`config.mk`:
```
export PLATFORM = asap7
export DESIGN_NAME = dk_peak_detect_nch
export DESIGN_NICKNAME = d
export VERILOG_FILES = /design/src/rtl/dk_peak_detect_nch.sv
export SDC_FILE = /design/constraint.sdc
export NUM_CORES = 1
export LEC_CHECK = 0
export BUFFER_PORTS_ARGS = -buffer_cell BUFx2_ASAP7_75t_R
export CAP_MARGIN = 10
export CORE_ASPECT_RATIO = 0.5
export CORE_MARGIN = 1.2
export CORE_UTILIZATION = 40
export CORNER = WC
export CTS_BUF_LIST = BUFx8_ASAP7_75t_R
export DETAILED_ROUTE_END_ITERATION = 8
export SKIP_CTS_REPAIR_TIMING = 1
export SLEW_MARGIN = 20
export SYNTH_ARGS = -nofsm -noshare
export SYNTH_HDL_FRONTEND = slang
export SYNTH_SLANG_ARGS = --single-unit
```
`constraint.sdc`:
```
# times in ps, capacitances in fF
create_clock -name clk -period 1000 [get_ports clk]
set_clock_uncertainty 20 [all_clocks]
set_input_delay 100 -clock clk [delete_from_list [all_inputs] [get_ports clk]]
set_output_delay 100 -clock clk [all_outputs]
set_load 10 [all_outputs]
```
`src/rtl/dk_peak_detect_nch.sv`:
```
// N-channel baseline-corrected peak detector: pulse_out 2 ce-samples after din; result held after a window of cfg_stretch+1 samples.
// Backpressure: peak_valid holds until peak_ready; triggers arriving while a result is pending are dropped and flagged.
module dk_peak_detect_nch #(
  parameter int NCH      = 4,
  parameter int DW       = 16,
  parameter int TW       = 14,
  parameter int SW       = 8,
  parameter int BL_SHIFT = 4
) (
  input  logic              clk,
  input  logic              rst_n,
  input  logic              ce,
  input  logic [SW-1:0]     cfg_stretch,
  input  logic [TW-1:0]     cfg_threshold,
  input  logic              cfg_offset_en,
  input  logic              cfg_offset_rst,
  input  logic              cfg_sim,
  input  logic [NCH*DW-1:0] din,
  output logic [NCH*DW-1:0] pulse_out,
  output logic              pulse_valid,
  output logic [NCH*DW-1:0] peak_out,
  output logic              peak_pileup,
  output logic              peak_valid,
  input  logic              peak_ready,
  output logic              peak_dropped
);

  localparam int AW = DW + BL_SHIFT;

  typedef enum logic [1:0] {IDLE, STRETCH, OUT} state_t;

  state_t          state_q, state_d;
  logic [7:0]      sim_cnt_q, sim_cnt_d;
  logic            v1_q, v1_d;
  logic            pulse_valid_q, pulse_valid_d;
  logic [SW-1:0]   cnt_q, cnt_d;
  logic            pile_q, pile_d;
  logic            peak_pileup_q, peak_pileup_d;
  logic            peak_valid_q, peak_valid_d;
  logic            peak_dropped_q, peak_dropped_d;
  logic [NCH-1:0]  above_prev_q, above_prev_d;

  logic [DW-1:0]   x_q [NCH], x_d [NCH];
  logic [DW-1:0]   pulse_q [NCH], pulse_d [NCH];
  logic [AW-1:0]   acc_q [NCH], acc_d [NCH];
  logic [DW-1:0]   pk_q [NCH], pk_d [NCH];
  logic [DW-1:0]   peak_q [NCH], peak_d [NCH];

  logic [DW-1:0]   sim_val;
  logic [DW-1:0]   sat_pulse [NCH];
  logic [AW-1:0]   acc_upd [NCH];
  logic [DW-1:0]   pk_max [NCH];
  logic [NCH-1:0]  above;
  logic [NCH-1:0]  rise;
  logic            any_above;
  logic            trig;
  logic [DW:0]     thr_ext;

  // Triangle test pulse: ramp up over 64 samples, down over 64, then 128 samples of zero.
  always_comb begin
    sim_val = '0;
    if (!sim_cnt_q[7]) begin
      sim_val = DW'({(sim_cnt_q[6] ? ~sim_cnt_q[5:0] : sim_cnt_q[5:0]), 6'd0});
    end
  end

  always_comb begin
    thr_ext = {1'b0, {(DW-TW){1'b0}}, cfg_threshold};
    for (int i = 0; i < NCH; i++) begin
      logic [DW-1:0] bl;
      logic [DW:0]   diff;
      bl   = acc_q[i][AW-1:BL_SHIFT];
      diff = $signed({x_q[i][DW-1], x_q[i]}) - $signed({bl[DW-1], bl});
      if (diff[DW] != diff[DW-1]) begin
        sat_pulse[i] = diff[DW] ? {1'b1, {(DW-1){1'b0}}} : {1'b0, {(DW-1){1'b1}}};
      end else begin
        sat_pulse[i] = diff[DW-1:0];
      end
      acc_upd[i] = acc_q[i] + {{BL_SHIFT{x_q[i][DW-1]}}, x_q[i]} - {{BL_SHIFT{bl[DW-1]}}, bl};
      above[i]   = $signed({pulse_q[i][DW-1], pulse_q[i]}) > $signed(thr_ext);
      rise[i]    = above[i] & ~above_prev_q[i];
      pk_max[i]  = ($signed(pulse_q[i]) > $signed(pk_q[i])) ? pulse_q[i] : pk_q[i];
    end
    any_above = |above;
    trig      = any_above & ~(|above_prev_q);
  end

  always_comb begin
    state_d        = state_q;
    sim_cnt_d      = sim_cnt_q;
    v1_d           = v1_q;
    pulse_valid_d  = 1'b0;
    cnt_d          = cnt_q;
    pile_d         = pile_q;
    peak_pileup_d  = peak_pileup_q;
    peak_valid_d   = peak_valid_q;
    peak_dropped_d = 1'b0;
    above_prev_d   = above_prev_q;
    for (int i = 0; i < NCH; i++) begin
      x_d[i]     = x_q[i];
      pulse_d[i] = pulse_q[i];
      acc_d[i]   = acc_q[i];
      pk_d[i]    = pk_q[i];
      peak_d[i]  = peak_q[i];
    end

    if (ce) begin
      sim_cnt_d     = sim_cnt_q + 8'd1;
      v1_d          = 1'b1;
      pulse_valid_d = v1_q;
      above_prev_d  = above;
      for (int i = 0; i < NCH; i++) begin
        x_d[i]     = cfg_sim ? sim_val : din[i*DW +: DW];
        pulse_d[i] = cfg_offset_en ? sat_pulse[i] : x_q[i];
        // Baseline only follows quiet samples so pulses do not pull it up.
        if (cfg_offset_en && (state_q == IDLE) && !any_above) begin
          acc_d[i] = acc_upd[i];
        end
      end

      case (state_q)
        IDLE: begin
          if (trig) begin
            pile_d = 1'b0;
            for (int i = 0; i < NCH; i++) pk_d[i] = pulse_q[i];
            if (cfg_stretch == '0) begin
              for (int i = 0; i < NCH; i++) peak_d[i] = pulse_q[i];
              peak_pileup_d = 1'b0;
              peak_valid_d  = 1'b1;
              state_d       = OUT;
            end else begin
              cnt_d   = cfg_stretch - SW'(1);
              state_d = STRETCH;
            end
          end
        end
        STRETCH: begin
          for (int i = 0; i < NCH; i++) pk_d[i] = pk_max[i];
          if (|rise) pile_d = 1'b1;
          if (cnt_q == '0) begin
            for (int i = 0; i < NCH; i++) peak_d[i] = pk_max[i];
            peak_pileup_d = pile_q | (|rise);
            peak_valid_d  = 1'b1;
            state_d       = OUT;
          end else begin
            cnt_d = cnt_q - SW'(1);
          end
        end
        OUT: begin
          if (trig) peak_dropped_d = 1'b1;
        end
        default: state_d = IDLE;
      endcase
    end

    if (cfg_offset_rst) begin
      for (int i = 0; i < NCH; i++) acc_d[i] = '0;
    end

    // Handshake is evaluated every clk, independent of ce.
    if ((state_q == OUT) && peak_valid_q && peak_ready) begin
      peak_valid_d = 1'b0;
      state_d      = IDLE;
    end
  end

  always_ff @(posedge clk or negedge rst_n) begin
    if (!rst_n) begin
      state_q        <= IDLE;
      sim_cnt_q      <= '0;
      v1_q           <= 1'b0;
      pulse_valid_q  <= 1'b0;
      cnt_q          <= '0;
      pile_q         <= 1'b0;
      peak_pileup_q  <= 1'b0;
      peak_valid_q   <= 1'b0;
      peak_dropped_q <= 1'b0;
      above_prev_q   <= '0;
      for (int i = 0; i < NCH; i++) begin
        x_q[i]     <= '0;
        pulse_q[i] <= '0;
        acc_q[i]   <= '0;
        pk_q[i]    <= '0;
        peak_q[i]  <= '0;
      end
    end else begin
      state_q        <= state_d;
      sim_cnt_q      <= sim_cnt_d;
      v1_q           <= v1_d;
      pulse_valid_q  <= pulse_valid_d;
      cnt_q          <= cnt_d;
      pile_q         <= pile_d;
      peak_pileup_q  <= peak_pileup_d;
      peak_valid_q   <= peak_valid_d;
      peak_dropped_q <= peak_dropped_d;
      above_prev_q   <= above_prev_d;
      for (int i = 0; i < NCH; i++) begin
        x_q[i]     <= x_d[i];
        pulse_q[i] <= pulse_d[i];
        acc_q[i]   <= acc_d[i];
        pk_q[i]    <= pk_d[i];
        peak_q[i]  <= peak_d[i];
      end
    end
  end

  for (genvar g = 0; g < NCH; g++) begin : g_out
    assign pulse_out[g*DW +: DW] = pulse_q[g];
    assign peak_out[g*DW +: DW]  = peak_q[g];
  end

  assign pulse_valid  = pulse_valid_q;
  assign peak_pileup  = peak_pileup_q;
  assign peak_valid   = peak_valid_q;
  assign peak_dropped = peak_dropped_q;

endmodule

```
==> impl_metrics.csv, run 1 <==
group,metric,value,unit
clock_network,cts_tree,"done",
floorplanning,placementRows,85,
status,status,"finished clean",
worst_setup_path,critPathLaunch,"acc_q[7]",
hold_path,hold-path-endpoint,"x_q[15]",
cells_and_area,stdcell_count,4074,
worst_setup_path,path_cells,"INVx1 -> FAx1 -> OA211x2 -> AO221x1 -> AO32x1 -> AOI21x1 -> AO21x1 -> AO211x2 -> AO221x1 -> AND3x1 -> OA21x2 -> XNOR2x2 -> AND2x2",
placed_design,dp_cells,3947,
clock_network,clkSinkCount,364,
route,drc_errors,0,
pwr,powerDensity,5380,nW/um^2
placed_design,place_area,462,sq um
global_route,grt-ovfl-total,0,
worst_setup_path,crit_family,"compound AO/OA/AOI/OAI gates",
clock_network,htreeDepth,2,
floorplanning,io_pins,225,
hold_path,hold_class,"in -> reg",
yosys,syn_inst,3328,
route,num_vias,32777,
route,wire_per_inst,2.76,um
route,first_pass_iters,5,
floorplanning,initial_core_util,40.7,%
worst_setup_path,r2r_end,"acc_q[18]",
worst_setup_path,cp-end-kind,"flop",
yosys,synth_top_area_share,31.6,%
timing,tightest_slew,245,ps
cells_and_area,antenna_cells,0,
placed_design,port_buffers,224,
cells_and_area,syn2layout_area_growth,9.32,%
pwr,sw_frac_of_total,43.5,%
clock_network,path_clk_slew,23,ps
route,avgViaCountPerCell,8.05,
worst_setup_path,arrival,1011,ps
timing,tns,0,ps
worst_setup_path,rrSetupSlack,67,ps
hold_path,holdPathStages,3,
worst_setup_path,max_stage_delay,191,ps
cells_and_area,fin_area,477,sq um
pwr,p_leak,4640,nW
yosys,ys_warn_count,1,
route,drt_iter0_markers,794,
worst_setup_path,cp_num_cells,13,
global_route,grt_first_pass_wirelength,16600,um
yosys,seq_area_frac_synth,31.6,%
floorplanning,design.core.area,1070,sq um
clock_network,clock_latency,131,ps
pwr,pwr-share-comb,66.2,%
timing,maxSlewViolCount,0,
yosys,syn_area_per_cell,0.131,sq um
floorplanning,die_area,1260,sq um
timing,max_slew_margin,23.5,%
global_route,grtUsageTotal,10.3,%
worst_setup_path,worstPathBufferInverterCount,1,
timing,timing.final.hold_violations,0,
run,drv_cap,0,
pwr,pwr-share-clk,11.0,%
timing,setup_violations,0,
timing,fin_ws,67.2,ps
worst_setup_path,cp-start-kind,"flop",
worst_setup_path,r2r_cells,13,
timing,rsz0062_at_grt,"no",
timing,period_needed,933,ps
timing,timing.final.crit_share,93.3,%
pwr,p_seq_share,22.8,%
yosys,netlist_top_cells_area,"DFFASRHQNx1 32%, AO21x1 7.4%, XNOR2x2 6.0%",
pwr,netSwitchingPower,1.12,mW
route,ant_nets,0,
global_route,grt_pass1_vias,28294,
worst_setup_path,crit_top_cell,"AO221x1",
timing,max_freq,1.07,GHz
floorplanning,die_w,49.1,um
yosys,synth_area,436,sq um
worst_setup_path,regToRegStartpoint,"acc_q[7]",
route,wl_m4,1110,um
worst_setup_path,crit_path_max_fanout,5,
worst_setup_path,crit_type,"reg -> reg",
pwr,intPower,1.45,mW
route,wl,11300,um
worst_setup_path,cp_slowest_cell,"FAx1",
route,drt-m2-wl,4550,um
yosys,synth_cell_type_count,44,
pwr,ir_worst_vdd,1470,uV
route,wl_m3,5250,um
global_route,grt_max_degree,93,
floorplanning,die_h,25.8,um
yosys,yosys.area.top_type,"DFFASRHQNx1",
placed_design,hpwl,8740,um
clock_network,cts_buffers,46,
hold_path,holdCritStartpoint,"din[63]",
clock_network,clock_path_buffers,3,
clock_network,root_buffer,"BUFx8",
placed_design,pre_cts_slack,79.0,ps
placed_design,gp_congestion,0.598,
yosys,synth_seq_cells,364,
cells_and_area,nets,3999,
cells_and_area,drive_above_1_share,37.0,%
worst_setup_path,crit_required,1078,ps
[power by group through the flow]
| stage | sequential (mW) | clock [mW] | combinational [mW] |
|---|---|---|---|
| 2_1_floorplan | 0.549 | 0 | 1.52 |
| 3_3_place_gp | 0.588 | 0 | 1.68 |
| 3_5_place_dp | 0.590 | 0 | 1.69 |
| 4_1_cts | 0.584 | 0.285 | 1.69 |
| 5_1_grt | 0.594 | 0.299 | 1.77 |
| 6_report | 0.584 | 0.282 | 1.70 |
[cells in the final DEF, fill, tap and decap left out, types with 58 or more instances in the layout]
cell         count
BUFx2          306
FAx1            76
OA21x2         201
XOR2x2         142
XNOR2x2        162
AO21x1         366
AND3x1         123
TIEHIx1        364
NAND2x1        234
OR3x1           89
AND2x2         131
OA211x2        168
OR2x2           58
INVx1          411
BUFx8           58
MAJx2          120
DFFASRHQNx1    364
NOR2x1         148
[Yosys cell counts, drive strengths merged]
cell       instances
OA222              6
AND5              10
NAND3              2
AO21             371
AOI211            11
AND3             123
AOI22             10
TIEHI              1
OR3               89
AO211              5
NOR3               4
XNOR2            162
AOI221             3
OR5                7
OA21             201
OA221              1
AOI21             32
AO221             31
AND4              27
OR4               12
OA31               9
AO22              49
OR2               58
FA                76
OA22               7
AND2             131
OAI21             30
AO31               7
NOR2             148
MAJ              120
XOR2             142
AO32              10
INV              402
DFFASRHQN        364
OA211            168
AO222              5
BUF              240
NAND2            234
OA33               1
OAI22             19
[per-layer routing]
| metal | vias up | part of all wire (%) | global-route usage (%) |
|---|---|---|---|
| M1 | 11714 | - | - |
| M2 | 18821 | 40 | 26.0 |
| M3 | 1917 | 47 | 19.9 |
| M4 | 325 | 9.8 | 2.37 |
| M5 | 0 | 3.1 | 2.14 |
| M6 | 0 | 0 | 0 |
| M7 | - | 0 | 0 |
[how the worst max path moves through the flow]
stage | to | slack [ps]
after floorplan | peak_out[27] | 101
after global placement | acc_q[18] | 87
after detailed placement | acc_q[18] | 79
after CTS | acc_q[18] | 77
after global routing | acc_q[58] | 49
final | acc_q[18] | 67
[through the flow]
stage               hold WS, ps  util [%]  total power, mW
global route              0.602      44.5             2.66
floorplan                  51.8         -             2.06
finish                     10.4      44.5             2.57
CTS                       -33.6      44.2             2.56
detailed placement         65.0      43.1             2.28
global placement           64.3      43.1             2.27
[cells by family after synthesis]
kind of cell / synth area share (%)
fa+ha+maj: 7.17
other cells: 0.0100
xor+xnor: 11.2
compound gates: 24.5
flops: 31.6
simple gates: 17.3
buf+inv: 8.24
[registers in the layout, indices dropped and copies added, names as in the netlist]
register,cells
above_prev_q,4
acc_q,80
cnt_q,8
peak_dropped,1
peak_out,64
peak_pileup,1
peak_valid,1
pile_q,1
pk_q,64
pulse_out,64
pulse_valid,1
sim_cnt_q,8
state_q,2
v1_q,1
x_q,64
[layout make-up]
cell class / count / area [sq um]
Fill cell: 5435 / 594
Multi-Input combinational cell: 2321 / 262
Sequential cell: 364 / 138
Timing Repair Buffer: 331 / 25.6
Inverter: 402 / 17.7
Tie cell: 364 / 15.9
Clock buffer: 57 / 9.97
Tap cell: 213 / 6.21
Clock inverter: 22 / 1.20
[worst reg2reg max path: stages, from the launching register on]
cell,delay [ps]
DFFASRHQNx1,115
INVx1,53
FAx1,191
OA211x2,111
AO221x1,49
AO32x1,60
AOI21x1,36
AO21x1,41
AO211x2,42
AO221x1,48
AND3x1,41
OA21x2,33
XNOR2x2,33
AND2x2,29
No activity file was read; power rests on OpenSTA's default activity.
==> run 2: changes to the inputs <==
- BUFFER_PORTS_ARGS: -buffer_cell BUFx2_ASAP7_75t_R -> unset
- CORE_UTILIZATION: 40 -> 52
- DONT_BUFFER_PORTS: unset -> 1
- PLACE_DENSITY: unset -> 0.7
==> impl_metrics.csv, run 2 (synthesis gave the netlist of run 1 again) <==
group,metric,value,unit
clock_network,clock_latency,129,ps
pwr,pwr-share-clk,10.9,%
pwr,pwr-share-comb,65.9,%
pwr,p_seq_share,23.2,%
timing,rsz0062_at_grt,"no",
worst_setup_path,crit_top_cell,"AO221x1",
clock_network,htreeDepth,2,
worst_setup_path,cp-start-kind,"flop",
pwr,total_power,2.51,mW
route,wl_m3,4890,um
timing,max_freq,1.07,GHz
route,wl_m4,1420,um
run,drv_cap,0,
floorplanning,placementRows,75,
worst_setup_path,cp_slowest_cell,"FAx1",
pwr,ir_worst_vdd,1810,uV
cells_and_area,syn2layout_area_growth,7.44,%
worst_setup_path,path_cells,"INVx1 -> FAx1 -> OA211x2 -> AO221x1 -> AO32x1 -> AOI21x1 -> AO21x1 -> AO211x2 -> AO221x1 -> AND3x1 -> OA21x2 -> XNOR2x2 -> AND2x2",
route,wl,10700,um
global_route,grt_first_pass_wirelength,15600,um
timing,timing.final.hold_violations,0,
timing,period_needed,933,ps
pwr,p_leak,4570,nW
route,first_pass_iters,4,
cells_and_area,mostFrequentLayoutCells,"413 x INVx1, 366 x AO21x1, 364 x DFFASRHQNx1, 364 x TIEHIx1, 234 x NAND2x1",
floorplanning,die_w,43.4,um
timing,setup_violations,0,
cells_and_area,final_common_cell,"INVx1",
global_route,grt_max_degree,173,
pwr,sw_frac_of_total,43.7,%
floorplanning,io_pins,225,
floorplanning,die_h,22.9,um
worst_setup_path,worstPathBufferInverterCount,1,
route,avgViaCountPerCell,8.25,
clock_network,cts_tree,"done",
cells_and_area,largest_reg_flops,80,
global_route,grt_pass1_vias,27252,
cells_and_area,multi_input_area,262,sq um
worst_setup_path,crit_type,"reg -> reg",
route,drc_errors,0,
cells_and_area,antenna_cells,0,
worst_setup_path,max_stage_delay,189,ps
worst_setup_path,arrival,1008,ps
cells_and_area,stdcell_count,3927,
cells_and_area,top_register,"acc_q",
cells_and_area,regArea,138,sq um
cells_and_area,fillCellCount,4311,
pwr,netSwitchingPower,1.10,mW
timing,tns,0,ps
timing,maxSlewViolCount,0,
pwr,powerDensity,5350,nW/um^2
clock_network,clock_path_buffers,3,
clock_network,root_buffer,"BUFx8",
worst_setup_path,cp-end-kind,"flop",
worst_setup_path,crit_required,1075,ps
cells_and_area,nets,3876,
global_route,grtUsageTotal,12.2,%
clock_network,cts_buffers,43,
timing,holdWs,10.0,ps
floorplanning,design.core.area,828,sq um
placed_design,hpwl,8050,um
hold_path,hold_class,"in -> reg",
placed_design,dp_cells,3709,
clock_network,path_clk_slew,22,ps
placed_design,port_buffers,0,
cells_and_area,drive_above_1_share,34.9,%
worst_setup_path,crit_path_max_fanout,5,
placed_design,gp_congestion,0.615,
floorplanning,die_area,992,sq um
floorplanning,initial_core_util,52.7,%
route,drt-m2-wl,3970,um
route,ant_nets,0,
route,drt_iter0_markers,766,
global_route,grt-ovfl-total,0,
status,status,"finished clean",
timing,max_slew_margin,24.6,%
route,wire_per_inst,2.71,um
timing,tightest_slew,241,ps
worst_setup_path,crit_family,"compound AO/OA/AOI/OAI gates",
clock_network,clkSinkCount,364,
route,num_vias,32407,
pwr,intPower,1.41,mW
timing,timing.final.crit_share,93.3,%
==> run 2: final cells by class <==
type,instances,area share (%)
well taps,188,1.17
multi-input cells,2321,56.0
clock buffers,54,2.02
repair buffers,211,3.98
clock inverters,23,0.261
inverters,402,3.77
flip-flops and latches,364,29.4
tie cells,364,3.40
==> run 2: power by group through the flow <==
stage / sequential [mW] / clock [mW] / combinational [mW]
2_1_floorplan: 0.549 / 0 / 1.52
4_1_cts: 0.580 / 0.274 / 1.63
5_1_grt: 0.590 / 0.287 / 1.72
3_5_place_dp: 0.585 / 0 / 1.63
6_report: 0.582 / 0.273 / 1.65
3_3_place_gp: 0.583 / 0 / 1.61
==> run 2: worst paths after layout <==
check | cells after the start | slack, ps | endpoint | from
worst max-delay path | 13 | 67 | acc_q[18] | acc_q[7]
worst min-delay path | 3 | 10 | x_q[3] | din[51]
worst max register to register | 13 | 67 | acc_q[18] | acc_q[7]
worst min register to register | 1 | 66 | v1_q | v1_q
max in group asynchronous | 7 | 612 | acc_q[57] | rst_n
min in group asynchronous | 4 | 25 | pk_q[24] | rst_n
==> run 2: stage by stage <==
step | utilization, % | worst slack (ps) | instance area, sq um
2_1_floorplan | - | 101 | 452
3_3_place_gp | 53.8 | 77.3 | 445
3_5_place_dp | 53.9 | 70.1 | 446
4_1_cts | 55.2 | 66.9 | 457
5_1_grt | 56.6 | 47.7 | 469
6_report | 56.6 | 66.6 | 469
==> run 2: worst reg2reg max path, delay by kind of cell, from the launching register on <==
| family | cells | stage delay (ps) |
|---|---|---|
| flip-flops | 1 | 115 |
| buffers and inverters | 1 | 55 |
| AND/OR/NAND/NOR | 2 | 68 |
| AO/OA/AOI/OAI | 8 | 423 |
| adder cells (fa/ha/maj) | 1 | 189 |
| XOR/XNOR | 1 | 34 |
==> run 2: layer usage <==
| metal | global-route usage, % | up-vias | part of all wire (%) |
|---|---|---|---|
| M6 | 0 | 0 | 0 |
| M3 | 23.2 | 2433 | 46 |
| M2 | 30.9 | 18158 | 37 |
| M7 | 0 | - | 0 |
| M1 | - | 11471 | - |
| M4 | 3.37 | 345 | 13 |
| M5 | 2.79 | 0 | 3.7 |
==> run 3: changes to the inputs <==
- CORE_MARGIN: 1.2 -> 2.5
==> impl_metrics.csv, run 3 (synthesis gave the netlist of run 1 again) <==
group,metric,value,unit
status,status,"finished clean",
worst_setup_path,cp-start-kind,"flop",
timing,timing.final.crit_share,92.6,%
timing,rsz0062_at_grt,"no",
route,drt_iter0_markers,825,
pwr,powerDensity,5390,nW/um^2
pwr,pwr-share-clk,11.2,%
cells_and_area,drive_above_1_share,34.8,%
global_route,grt_max_degree,173,
worst_setup_path,max_stage_delay,183,ps
clock_network,cts_buffers,45,
timing,max_freq,1.08,GHz
timing,timing.final.hold_violations,0,
pwr,p_seq_share,23.1,%
clock_network,path_clk_slew,23,ps
cells_and_area,fin_area,467,sq um
timing,tns,0,ps
worst_setup_path,crit_path_max_fanout,5,
clock_network,cts_tree,"done",
worst_setup_path,cp-end-kind,"flop",
clock_network,clkSinkCount,364,
placed_design,place_area,445,sq um
floorplanning,placementRows,75,
route,ant_nets,0,
route,wire_per_inst,2.84,um
cells_and_area,final_common_cell,"INVx1",
worst_setup_path,cp_slowest_cell,"FAx1",
global_route,grt-ovfl-total,0,
global_route,grt_first_pass_wirelength,16000,um
cells_and_area,regArea,138,sq um
worst_setup_path,arrival,1007,ps
cells_and_area,fillCellCount,4343,
floorplanning,die_area,1170,sq um
worst_setup_path,rrSetupSlack,74,ps
floorplanning,io_pins,225,
worst_setup_path,crit_required,1081,ps
worst_setup_path,crit_type,"reg -> reg",
placed_design,gp_congestion,0.625,
worst_setup_path,crit_top_cell,"AO221x1",
timing,maxSlewViolCount,0,
cells_and_area,mostFrequentLayoutCells,"408 x INVx1, 366 x AO21x1, 364 x DFFASRHQNx1, 364 x TIEHIx1, 234 x NAND2x1",
clock_network,root_buffer,"BUFx8",
global_route,grt_pass1_vias,27129,
clock_network,clock_path_buffers,3,
route,wl,11100,um
clock_network,clock_latency,131,ps
global_route,grtUsageTotal,10.8,%
timing,period_needed,926,ps
cells_and_area,largest_reg_flops,80,
pwr,netSwitchingPower,1.10,mW
pwr,p_leak,4530,nW
pwr,ir_worst_vdd,1690,uV
route,first_pass_iters,4,
floorplanning,die_w,46.0,um
route,num_vias,32848,
route,avgViaCountPerCell,8.39,
timing,max_slew_margin,26.7,%
cells_and_area,multi_input_area,262,sq um
hold_path,hold_class,"in -> reg",
placed_design,hpwl,8500,um
cells_and_area,nets,3865,
worst_setup_path,path_cells,"INVx1 -> FAx1 -> OA211x2 -> AO221x1 -> AO32x1 -> AOI21x1 -> AO21x1 -> AO211x2 -> AO221x1 -> AND3x1 -> OA21x2 -> XNOR2x2 -> AND2x2",
pwr,sw_frac_of_total,43.8,%
timing,setup_violations,0,
floorplanning,die_h,25.5,um
placed_design,port_buffers,0,
cells_and_area,top_register,"acc_q",
timing,tightest_slew,235,ps
run,drv_cap,0,
pwr,pwr-share-comb,65.7,%
route,drc_errors,0,
clock_network,htreeDepth,2,
cells_and_area,syn2layout_area_growth,7.11,%
floorplanning,initial_core_util,52.7,%
floorplanning,design.core.area,828,sq um
pwr,intPower,1.41,mW
cells_and_area,antenna_cells,0,
## run 3: worst paths after layout
kind	start	cells past startpoint	endpoint
min reg2reg	v1_q	1	v1_q
min in group asynchronous	rst_n	4	peak_out[45]
max in group asynchronous	rst_n	6	acc_q[38]
max reg2reg	acc_q[7]	13	acc_q[18]
min	din[48]	3	x_q[0]
max	acc_q[7]	13	acc_q[18]
## run 3: power by group through the flow
stage	clock network, mW	logic [mW]	registers [mW]
floorplan	0	1.52	0.549
global placement	0	1.62	0.583
detailed placement	0	1.63	0.584
CTS	0.282	1.63	0.578
global route	0.295	1.72	0.589
finish	0.282	1.65	0.580
## run 3: final cells by class
| type | count | area share (%) |
|---|---|---|
| clock buffers | 55 | 2.06 |
| clock inverters | 24 | 0.309 |
| inverters | 402 | 3.78 |
| multi-input cells | 2321 | 56.1 |
| flip-flops and latches | 364 | 29.5 |
| well taps | 188 | 1.17 |
| tie cells | 364 | 3.41 |
| repair buffers | 198 | 3.60 |
## run 3: per-layer routing
| layer | track usage [%] | vias to the layer above | wire, um |
|---|---|---|---|
| M1 | - | 11448 | - |
| M2 | 26.9 | 18490 | 4060 |
| M3 | 19.9 | 2557 | 4960 |
| M4 | 3.38 | 345 | 1570 |
| M5 | 2.87 | 8 | 501 |
| M6 | 0.271 | 0 | 30 |
| M7 | 0 | - | 0 |
## run 3: metrics by stage
stage | util [%] | setup slack (ps) | power, mW | cells | hold WS [ps]
after floorplan | - | 101 | 2.06 | 3691 | 51.8
after global placement | 53.8 | 90.4 | 2.20 | 3706 | 56.2
after detailed placement | 53.8 | 77.6 | 2.21 | 3706 | 56.3
after CTS | 55.1 | 77.1 | 2.49 | 3785 | -89.7
after global routing | 56.4 | 50.0 | 2.61 | 3916 | 0.0998
final | 56.4 | 74.0 | 2.52 | 3916 | 6.11
## run 3: worst max-delay path: cells and delay by family (launching register included)
kind | cells | cell delay (ps)
buf+inv | 1 | 53
xor+xnor | 1 | 34
flops | 1 | 114
simple gates | 2 | 68
fa+ha+maj | 1 | 183
compound gates | 8 | 424
